**src/rtl/id_ex_pipe_reg_if.sv**
```systemverilog
// id_ex_pipe_reg_if: decode-side inputs and EX-side outputs of the ID/EX pipeline register
interface id_ex_pipe_reg_if;
  logic        stall_en;
  logic        flush;
  logic        freeze;
  logic        id_valid;
  logic [3:0]  id_opcode;
  logic [3:0]  id_srcReg1;
  logic [3:0]  id_srcReg2;
  logic [3:0]  id_dstReg;
  logic [15:0] id_rdata1;
  logic [15:0] id_rdata2;
  logic [15:0] id_imm;
  logic [4:0]  id_ctrl;
  logic        id_ex_valid;
  logic [3:0]  id_ex_opcode;
  logic [3:0]  id_ex_srcReg1;
  logic [3:0]  id_ex_srcReg2;
  logic [3:0]  id_ex_dstReg_out;
  logic [15:0] id_ex_rdata1;
  logic [15:0] id_ex_rdata2;
  logic [15:0] id_ex_imm;
  logic [4:0]  id_ex_ctrl;
  logic        halted;
  logic [15:0] bubble_cnt;
  modport master (
    output stall_en, flush, freeze, id_valid, id_opcode, id_srcReg1, id_srcReg2, id_dstReg,
           id_rdata1, id_rdata2, id_imm, id_ctrl,
    input  id_ex_valid, id_ex_opcode, id_ex_srcReg1, id_ex_srcReg2, id_ex_dstReg_out,
           id_ex_rdata1, id_ex_rdata2, id_ex_imm, id_ex_ctrl, halted, bubble_cnt
  );
  modport slave (
    input  stall_en, flush, freeze, id_valid, id_opcode, id_srcReg1, id_srcReg2, id_dstReg,
           id_rdata1, id_rdata2, id_imm, id_ctrl,
    output id_ex_valid, id_ex_opcode, id_ex_srcReg1, id_ex_srcReg2, id_ex_dstReg_out,
           id_ex_rdata1, id_ex_rdata2, id_ex_imm, id_ex_ctrl, halted, bubble_cnt
  );
endinterface

```
**src/rtl/id_ex_pipe_reg.sv**
```systemverilog
// id_ex_pipe_reg: ID/EX pipeline register with stall/flush bubbles, freeze, sticky halt and bubble counter
module id_ex_pipe_reg (
  input logic clk,
  input logic rst,
  id_ex_pipe_reg_if.slave bus
);
  logic hz;
  logic load;
  always_comb begin
    hz   = bus.stall_en | bus.flush;
    load = !bus.halted && !hz && bus.id_valid;
  end
  // every field is gated by load, so a bubble is all-zero and control never leaks without valid
  always_ff @(posedge clk or posedge rst)
    if (rst) begin
      bus.id_ex_valid      <= 1'b0;
      bus.id_ex_opcode     <= '0;
      bus.id_ex_srcReg1    <= '0;
      bus.id_ex_srcReg2    <= '0;
      bus.id_ex_dstReg_out <= '0;
      bus.id_ex_rdata1     <= '0;
      bus.id_ex_rdata2     <= '0;
      bus.id_ex_imm        <= '0;
      bus.id_ex_ctrl       <= '0;
      bus.halted           <= 1'b0;
      bus.bubble_cnt       <= '0;
    end else if (!bus.freeze) begin
      bus.id_ex_valid      <= load;
      bus.id_ex_opcode     <= load ? bus.id_opcode  : '0;
      bus.id_ex_srcReg1    <= load ? bus.id_srcReg1 : '0;
      bus.id_ex_srcReg2    <= load ? bus.id_srcReg2 : '0;
      bus.id_ex_dstReg_out <= load ? bus.id_dstReg  : '0;
      bus.id_ex_rdata1     <= load ? bus.id_rdata1  : '0;
      bus.id_ex_rdata2     <= load ? bus.id_rdata2  : '0;
      bus.id_ex_imm        <= load ? bus.id_imm     : '0;
      bus.id_ex_ctrl       <= load ? bus.id_ctrl    : '0;
      bus.halted           <= bus.halted | (load & bus.id_ctrl[4]);
      bus.bubble_cnt       <= (!bus.halted && hz && bus.bubble_cnt != 16'hFFFF) ? bus.bubble_cnt + 16'd1 : bus.bubble_cnt;
    end
endmodule

```
**src/flat_wrapper.sv**
```systemverilog
// flat-port wrapper written by rule: the top's interface ports become plain ports
module id_ex_pipe_reg_flat 
  (clk, rst, bus_stall_en, bus_flush, bus_freeze, bus_id_valid, bus_id_opcode, bus_id_srcReg1, bus_id_srcReg2, bus_id_dstReg, bus_id_rdata1, bus_id_rdata2, bus_id_imm, bus_id_ctrl, bus_id_ex_valid, bus_id_ex_opcode, bus_id_ex_srcReg1, bus_id_ex_srcReg2, bus_id_ex_dstReg_out, bus_id_ex_rdata1, bus_id_ex_rdata2, bus_id_ex_imm, bus_id_ex_ctrl, bus_halted, bus_bubble_cnt);
  id_ex_pipe_reg_if bus_i ();
  input logic clk;
  input logic rst;
  input wire logic [$bits(bus_i.stall_en)-1:0] bus_stall_en;
  input wire logic [$bits(bus_i.flush)-1:0] bus_flush;
  input wire logic [$bits(bus_i.freeze)-1:0] bus_freeze;
  input wire logic [$bits(bus_i.id_valid)-1:0] bus_id_valid;
  input wire logic [$bits(bus_i.id_opcode)-1:0] bus_id_opcode;
  input wire logic [$bits(bus_i.id_srcReg1)-1:0] bus_id_srcReg1;
  input wire logic [$bits(bus_i.id_srcReg2)-1:0] bus_id_srcReg2;
  input wire logic [$bits(bus_i.id_dstReg)-1:0] bus_id_dstReg;
  input wire logic [$bits(bus_i.id_rdata1)-1:0] bus_id_rdata1;
  input wire logic [$bits(bus_i.id_rdata2)-1:0] bus_id_rdata2;
  input wire logic [$bits(bus_i.id_imm)-1:0] bus_id_imm;
  input wire logic [$bits(bus_i.id_ctrl)-1:0] bus_id_ctrl;
  output wire logic [$bits(bus_i.id_ex_valid)-1:0] bus_id_ex_valid;
  output wire logic [$bits(bus_i.id_ex_opcode)-1:0] bus_id_ex_opcode;
  output wire logic [$bits(bus_i.id_ex_srcReg1)-1:0] bus_id_ex_srcReg1;
  output wire logic [$bits(bus_i.id_ex_srcReg2)-1:0] bus_id_ex_srcReg2;
  output wire logic [$bits(bus_i.id_ex_dstReg_out)-1:0] bus_id_ex_dstReg_out;
  output wire logic [$bits(bus_i.id_ex_rdata1)-1:0] bus_id_ex_rdata1;
  output wire logic [$bits(bus_i.id_ex_rdata2)-1:0] bus_id_ex_rdata2;
  output wire logic [$bits(bus_i.id_ex_imm)-1:0] bus_id_ex_imm;
  output wire logic [$bits(bus_i.id_ex_ctrl)-1:0] bus_id_ex_ctrl;
  output wire logic [$bits(bus_i.halted)-1:0] bus_halted;
  output wire logic [$bits(bus_i.bubble_cnt)-1:0] bus_bubble_cnt;
  assign bus_i.stall_en = bus_stall_en;
  assign bus_i.flush = bus_flush;
  assign bus_i.freeze = bus_freeze;
  assign bus_i.id_valid = bus_id_valid;
  assign bus_i.id_opcode = bus_id_opcode;
  assign bus_i.id_srcReg1 = bus_id_srcReg1;
  assign bus_i.id_srcReg2 = bus_id_srcReg2;
  assign bus_i.id_dstReg = bus_id_dstReg;
  assign bus_i.id_rdata1 = bus_id_rdata1;
  assign bus_i.id_rdata2 = bus_id_rdata2;
  assign bus_i.id_imm = bus_id_imm;
  assign bus_i.id_ctrl = bus_id_ctrl;
  assign bus_id_ex_valid = bus_i.id_ex_valid;
  assign bus_id_ex_opcode = bus_i.id_ex_opcode;
  assign bus_id_ex_srcReg1 = bus_i.id_ex_srcReg1;
  assign bus_id_ex_srcReg2 = bus_i.id_ex_srcReg2;
  assign bus_id_ex_dstReg_out = bus_i.id_ex_dstReg_out;
  assign bus_id_ex_rdata1 = bus_i.id_ex_rdata1;
  assign bus_id_ex_rdata2 = bus_i.id_ex_rdata2;
  assign bus_id_ex_imm = bus_i.id_ex_imm;
  assign bus_id_ex_ctrl = bus_i.id_ex_ctrl;
  assign bus_halted = bus_i.halted;
  assign bus_bubble_cnt = bus_i.bubble_cnt;
  id_ex_pipe_reg u_core (.clk(clk), .rst(rst), .bus(bus_i));
endmodule
```
**config.mk**
```make
export PLATFORM = asap7
export DESIGN_NAME = id_ex_pipe_reg_flat
export DESIGN_NICKNAME = d
export VERILOG_FILES = /design/src/rtl/id_ex_pipe_reg_if.sv /design/src/rtl/id_ex_pipe_reg.sv /design/src/flat_wrapper.sv
export SDC_FILE = /design/constraint.sdc
export NUM_CORES = 1
export LEC_CHECK = 0
export ABC_CLOCK_PERIOD_IN_PS = 275
export BUFFER_PORTS_ARGS = -buffer_cell BUFx2_ASAP7_75t_R
export CELL_PAD_IN_SITES_DETAIL_PLACEMENT = 1
export CELL_PAD_IN_SITES_GLOBAL_PLACEMENT = 1
export CORE_ASPECT_RATIO = 1.2
export CORE_MARGIN = 1.2
export CORE_UTILIZATION = 36
export CORNER = TC
export DETAILED_ROUTE_END_ITERATION = 12
export PLACE_DENSITY = 0.88
export RECOVER_POWER = 25
export SLEW_MARGIN = 20
export SYNTH_ARGS = -nofsm -noshare
export SYNTH_HDL_FRONTEND = slang
export SYNTH_SLANG_ARGS = --single-unit
```
**constraint.sdc**
```tcl
# times in ps, capacitances in fF
create_clock -name clk -period 275 [get_ports clk]
set_clock_uncertainty 5 [all_clocks]
set_input_delay 13.75 -clock clk [delete_from_list [all_inputs] [get_ports clk]]
set_output_delay 13.75 -clock clk [all_outputs]
set_load 1 [all_outputs]
```
==> qor.txt, run 1 <==
pin count of the biggest net entering global routing - 88
core area - 143 um^2
synth cell count leaders - INVx1 (89), DFFASRHQNx1 (87), AO22x1 (69), BUFx2 (16), OR4x1 (11)
Port-buffer cells - 161
global route hottest layer - M3
first-pass GRT wire length - 2650 um
ANT cells - 0
Mean Syn Cell Area - 0.169 um^2
most common cell in the netlist - INVx1
CP Class - flip-flop to flip-flop
fill count - 1,121
remaining antenna violation count after routing - 0
Min Clock Period, post-route - 270 ps
Clk Latency, worst-skew pair - 64 ps
relative slew slack - -16.9%
Starting Density - 37.3%
cells after synthesis - 314
sequential power share - 38.7%
actual slew at the worst max-slew pin - 374 ps
final setup fails - 0
DRC viols - 0
P_leak - 64.8 nW
Sw Pwr - 272 uW
Slew Limit Fails - 88
P_int - 532 uW
Clk Tree Root Cell - BUFx4
Synthesis Warnings - 1
CP Capture Type - flip-flop
HP Class - input port to flip-flop
sw frac - 33.8%
number of global-route vias before repair - 4,830
CTS Buf Count - 9
critical path's slowest cell - DFFASRHQNx1
Post-Syn Area - 53.2 um^2
top cells by area, synth - DFFASRHQNx1 (62%), AO22x1 (17%), INVx1 (7.3%)
per-cell routed wire length - 2.30 um
status - complete, but fails checks
Worst-path clk slew - 30 ps
combinational power share - 31.4%
DP Wirelength - 1050 um
Critical Path Fanout Max - 8
final hold violation count - 0
grt ovf - 0
grt M3 use - 22.6%
share of layout cells above drive strength 1 - 53.1%
CTS sink count - 87
VDD IR max - 4.00 mV
All-Layer GR Usage - 10.0%
CTS tree - built
Top FF cell, synth - DFFASRHQNx1
Area growth syn-to-layout - 66.8%
1st-iter DRT viols - 73
row count - 48
Clock Tree Buf Depth - 2
startpoint types - flip-flop
sequential area share after synthesis - 62.0%
Critical path buffers and inverters - 0
failing checks - max-slew violations
Power per Cell Area - 9060 mW/mm^2
Net count, final - 856
num ports - 162
part of the power in the clock network - 29.9%
die area - 212 um^2
Unique masters post-synth - 21
hold_ws - 9.96 ps
H-tree levels - 3
total power - 805 uW
crit-path cells - OR4x1 -> OR4x2 -> OR5x1 -> XNOR2x1
DRT Pass-1 Iters - 4
critical path required time - 316 ps
Final Worst Setup Slack - 5.09 ps
DRT Wirelength - 2030 um
fmax - 3700 MHz
dpl ws - 7.89 ps
Max Cap Violations - 0
fraction of registers with async set/reset - 100%
M4 Use GR - 4.01%
PostCTS Resize Cnt - 0
via count - 5,225
area leader, netlist - DFFASRHQNx1
GR Util M2 - 18.1%
number of vias per cell - 5.92
Die Y - 15.7 um
RePlAce Congestion - 0.541
slowest cell delay on critical path - 65 ps
die width - 13.5 um
area share of the largest cell type after synthesis - 62.0%
post-route clock period utilization - 98.1%
Yosys reg bits - 87
CP top delay family - simple AND/OR/NAND/NOR gates
Crit path arrival time - 311 ps
## through the flow
stage	cell area [um^2]	utilization [%]	setup TNS (ps)	std cells
final	88.8	62.2	0	882
after global routing	88.8	62.2	-0.849	882
after CTS	83.1	58.2	0	804
after detailed placement	71.5	50.1	0	653
after global placement	71.5	50.1	0	653
after floorplan	57.0	-	0	400
## cells by family (layout without fill, tap and decap cells)
family | Yosys count | in the layout | synth area share (%)
DFF | 87 | 87 | 62.0
other | 1 | 87 | 0.0822
buffers and inverters | 106 | 492 | 9.62
xor gates and xnor gates | 13 | 13 | 4.06
and+or+nand+nor | 32 | 32 | 6.08
AOI/OAI and AO/OA | 75 | 75 | 18.2
## final timing paths
| kind | slack (ps) | end | cells past startpoint | startpoint |
|---|---|---|---|---|
| setup / recovery | 5 | u_core.bus.bubble_cnt[10] | 4 | u_core.bus.bubble_cnt[3] |
| hold / removal | 10 | u_core.bus.id_ex_srcReg1[2] | 5 | bus_id_srcReg1[2] |
| setup reg to reg | 5 | u_core.bus.bubble_cnt[10] | 4 | u_core.bus.bubble_cnt[3] |
| hold reg to reg | 55 | u_core.bus.bubble_cnt[15] | 1 | u_core.bus.bubble_cnt[15] |
| max in group asynchronous | 114 | u_core.bus.id_ex_ctrl[0] | 5 | rst |
| min in group asynchronous | 83 | u_core.bus.id_ex_rdata1[10] | 5 | rst |
## metal layers
layer | wire length (um) | vias to the layer above
M7 | 0 | -
M5 | 108 | 0
M1 | - | 1870
M4 | 209 | 104
M6 | 0 | 0
M2 | 582 | 2831
M3 | 1130 | 420
## what timing repair did
item	4_1_cts	5_1_grt
endpoints found under the hold margin	159	113
setup buffers	0	0
setup endpoints to repair	0	0
hold buffers	135	78
## power groups by stage
stage	registers [mW]	logic, mW	clock network, mW
finish	0.312	0.253	0.240
floorplan	0.323	0.0994	0
detailed placement	0.318	0.195	0
CTS	0.310	0.224	0.241
global route	0.314	0.265	0.253
global placement	0.316	0.192	0
## area by class of cell
class | instances | area [um^2] | share of cell area [%]
flip-flops and latches | 87 | 33.0 | 37.2
repair buffers | 386 | 28.3 | 31.9
multi-input cells | 120 | 15.1 | 17.0
inverters | 90 | 3.97 | 4.47
tie cells | 87 | 3.81 | 4.29
well taps | 96 | 2.80 | 3.15
clock buffers | 13 | 1.57 | 1.77
clock inverters | 3 | 0.277 | 0.312
## flip-flops by register name (all words and copies together) (netlist names)
name / flops
u_core.bus.bubble_cnt: 16
u_core.bus.id_ex_srcReg2: 4
u_core.bus.id_ex_dstReg_out: 4
u_core.bus.id_ex_opcode: 4
u_core.bus.halted: 1
u_core.bus.id_ex_ctrl: 5
u_core.bus.id_ex_imm: 16
u_core.bus.id_ex_srcReg1: 4
u_core.bus.id_ex_rdata2: 16
u_core.bus.id_ex_valid: 1
u_core.bus.id_ex_rdata1: 16
## worst reg2reg max path: stages (launching register included)
cell and delay, ps:
DFFASRHQNx1 65, OR4x1 48, OR4x2 62, OR5x1 57, XNOR2x1 14
## placed cells by master, fill, tap and decap left out, drive strengths merged
cell         n
AND2         1
AND3         1
AND4         2
AO21         3
AO22        69
AOI21        2
BUF        399
DFFASRHQN   87
INV         93
NOR2         3
NOR3         1
OAI21        1
OR2          2
OR3          5
OR4         13
OR5          4
TIEHI       87
XNOR2       13
Power figures use the tool's default switching activity.
==> run 2: changes to the inputs <==
Settings changed: ABC_AREA set to 1, CAP_MARGIN set to 40.
==> run 2 against run 1 <==
The flow finishes with violations (negative hold slack, max-slew violations); die area up 6.6%; synthesized area is 7.9% higher; combinational power increased by 31%; cell count increased by 5.8%; via count is 4.7% higher; clock power fell by 5%; count of clock-buffer cells in the layout fell by 1; worst setup slack got worse by 2.4 ps; critical endpoint is now u_core.bus.id_ex_rdata1[10]; final area grew 5.1%; sequential power increased by 3%.
==> qor.txt, run 2 <==
Die Y - 16.2 um (+3.3%)
WHS Path Cells - 5 (unchanged)
global route hottest layer - M3
Min Clock Period, post-route - 272 ps (+2.45 ps)
Synthesis Warnings - 1 (unchanged)
startpoint types - flip-flop
part of the power in the clock network - 25.9% (-4.0 points)
most frequent cells in the layout - BUFx2 (373), INVx1 (89), DFFASRHQNx1 (87), TIEHIx1 (87), AO22x1 (69)
Unique masters post-synth - 21 (unchanged)
first-pass GRT wire length - 2780 um (+4.9%)
Max Cap Violations - 0 (unchanged)
sequential area share after synthesis - 57.4% (-4.5 points)
VDD IR max - 3.07 mV (-23%)
Clk Tree Root Cell - BUFx4
xor-xnor portion of the synthesized cell area - 3.35% (-0.70 points)
Slew Limit Fails - 88 (unchanged)
fraction of the mapped netlist area in compound gates - 18.9% (+0.75 points)
sw frac - 37.7% (+3.8 points)
die width - 13.9 um (+3.2%)
DP Wirelength - 1110 um (+5.9%)
Crit path arrival time - 316 ps (+5 ps)
pin count of the biggest net entering global routing - 88 (unchanged)
commonest non-fill, non-tap cell in the layout - BUFx2
DRC viols - 0 (unchanged)
HP Class - input port to flip-flop
cells after synthesis - 357 (+14%)
placed cell areas - 76.1 um^2 (+6.5%)
post-route clock period utilization - 99.0% (+0.89 points)
CTS sink count - 87 (unchanged)
row count - 50 (+4.2%)
per-cell routed wire length - 2.19 um (-4.8%)
Sw Pwr - 331 uW (+22%)
Clock Tree Buf Depth - 2 (unchanged)
RePlAce Congestion - 0.549 (+1.5%)
Adder-Cell Fraction of Synth Area - 0% (unchanged)
PostCTS Resize Cnt - 0 (unchanged)
hold_ws - -0.478 ps (-10.4 ps)
Critical Path Fanout Max - 71 (+63)
DRT Pass-1 Iters - 5 (+1)
grt M3 use - 21.4% (-1.1 points)
relative slew slack - -18.8% (-1.9 points)
Mean Syn Cell Area - 0.161 um^2 (-5.1%)
All-Layer GR Usage - 9.79% (-0.26 points)
Yosys reg bits - 87 (unchanged)
simple-gate share of the synthesized area - 10.9% (+4.8 points)
cell area after layout - 93.3 um^2 (+5.1%)
Port-buffer cells - 161 (unchanged)
CTS Buf Count - 9 (unchanged)
ANT cells - 0 (unchanged)
Post-Syn Area - 57.4 um^2 (+7.9%)
total power - 880 uW (+9.3%)
Area growth syn-to-layout - 62.5%
CTS tree - built
Worst R2R Path Depth - 6 (+2)
Worst R2R Start - u_core.bus.halted
Power per Cell Area - 9430 mW/mm^2 (+4.0%)
Final Worst Setup Slack - 2.64 ps (-2.45 ps)
failing checks - negative hold slack, max-slew violations
Worst-path clk slew - 27 ps (-3 ps)
DRT Wirelength - 2050 um (+0.74%)
1st-iter DRT viols - 128 (+75%)
status - complete, but fails checks
H-tree levels - 3 (unchanged)
fill count - 1,233 (+10%)
via count - 5,468 (+4.7%)
Starting Density - 37.2% (-0.11 points)
main combinational cell family by area after synthesis - compound AO/OA/AOI/OAI gates
CP Capture Type - flip-flop
sequential power share - 36.5% (-2.2 points)
fraction of registers with async set/reset - 100% (unchanged)
GR Util M2 - 18.8% (+0.73 points)
Setup crit start - u_core.bus.halted
die area - 226 um^2 (+6.6%)
dpl ws - 3.07 ps (-4.81 ps)
most common cell in the netlist - INVx1
remaining antenna violation count after routing - 0 (unchanged)
fmax - 3670 MHz (-0.90%)
area leader, netlist - DFFASRHQNx1
grt ovf - 0 (unchanged)
number of global-route vias before repair - 5,190 (+7.5%)
synth cell count leaders - INVx1 (89), DFFASRHQNx1 (87), AO22x1 (69), NAND2x1 (25), NOR2x1 (24)
final hold violation count - 1 (+1)
Worst R2R Setup Slack - 3 ps (-2 ps)
CP endpoint - u_core.bus.id_ex_rdata1[10]
number of vias per cell - 5.86 (-1.1%)
CP Class - flip-flop to flip-flop
top cells by area, synth - DFFASRHQNx1 (57%), AO22x1 (16%), INVx1 (6.8%)
Clk Latency, worst-skew pair - 66 ps (+2 ps)
actual slew at the worst max-slew pin - 380 ps (+5.95 ps)
critical path required time - 319 ps (+3 ps)
area share of the largest cell type after synthesis - 57.4% (-4.5 points)
Net count, final - 903 (+5.5%)
core area - 155 um^2 (+8.3%)
num ports - 162 (unchanged)
total negative setup slack - 0 ps (unchanged)
combinational power share - 37.6% (+6.2 points)
reg-to-reg endpoint - u_core.bus.id_ex_rdata1[10]
Top FF cell, synth - DFFASRHQNx1
P_int - 548 uW (+3.0%)
share of layout cells above drive strength 1 - 51.6% (-1.4 points)
final setup fails - 0 (unchanged)
P_leak - 70.2 nW (+8.3%)
M4 Use GR - 4.08% (+0.071 points)
-- run 2: area by class of cell --
cell class              count  area [um^2]  area share (%)
clock buffers              12         1.37            1.47
multi-input cells         161         19.0            20.4
flip-flops and latches     87         33.0            35.3
inverters                  92         4.11            4.41
tie cells                  87         3.81            4.08
clock inverters             4        0.335           0.359
repair buffers            390         28.8            30.8
well taps                 100         2.92            3.13
-- run 2: cells by family after synthesis --
family / Yosys count
xor+xnor: 12
buf+inv: 108
simple gates: 64
flops: 87
other cells: 1
compound gates: 85
-- run 2: routing by layer --
metal	vias to the layer above	share of wire [%]	wire, um
M7	-	0	0
M6	0	0	0
M5	0	4.7	96
M4	90	9.8	200
M3	412	53	1090
M2	2985	32	655
M1	1981	-	-
-- run 2: through the flow --
step | util (%) | cells
2_1_floorplan | - | 443
3_3_place_gp | 49.3 | 704
3_5_place_dp | 49.3 | 704
4_1_cts | 57.3 | 867
5_1_grt | 60.4 | 933
6_report | 60.4 | 933
-- run 2: worst min path at each step --
stage | slack [ps] | end | start
6_report | -0.5 | u_core.bus.bubble_cnt[5] | bus_flush
3_3_place_gp | 32 | u_core.bus.id_ex_rdata2[12] | bus_id_rdata2[12]
2_1_floorplan | 15 | u_core.bus.id_ex_ctrl[0] | bus_id_ctrl[0]
3_5_place_dp | 32 | u_core.bus.id_ex_srcReg2[1] | bus_id_srcReg2[1]
5_1_grt | 1 | u_core.bus.bubble_cnt[5] | bus_stall_en
4_1_cts | -41 | u_core.bus.id_ex_srcReg1[1] | bus_id_srcReg1[1]
-- run 2: power by group through the flow --
stage,sequential [mW],combinational [mW],clock [mW]
2_1_floorplan,0.333,0.172,0
3_3_place_gp,0.326,0.272,0
3_5_place_dp,0.328,0.278,0
4_1_cts,0.320,0.309,0.229
5_1_grt,0.323,0.347,0.241
6_report,0.321,0.331,0.228
-- run 2: worst max-delay path: stages, from the launching register on --
cell	delay [ps]
DFFASRHQNx1	59
INVx1	17
NOR2x1	19
AND3x1	30
BUFx6f	30
AO22x1	38
BUFx2	20
-- run 2: timing repair --
action                                  in CTS  in global routing
endpoints found under the hold margin      159                108
endpoints found under the setup margin       0                  2
setup buffers                                0                  3
hold buffers                               147                 63
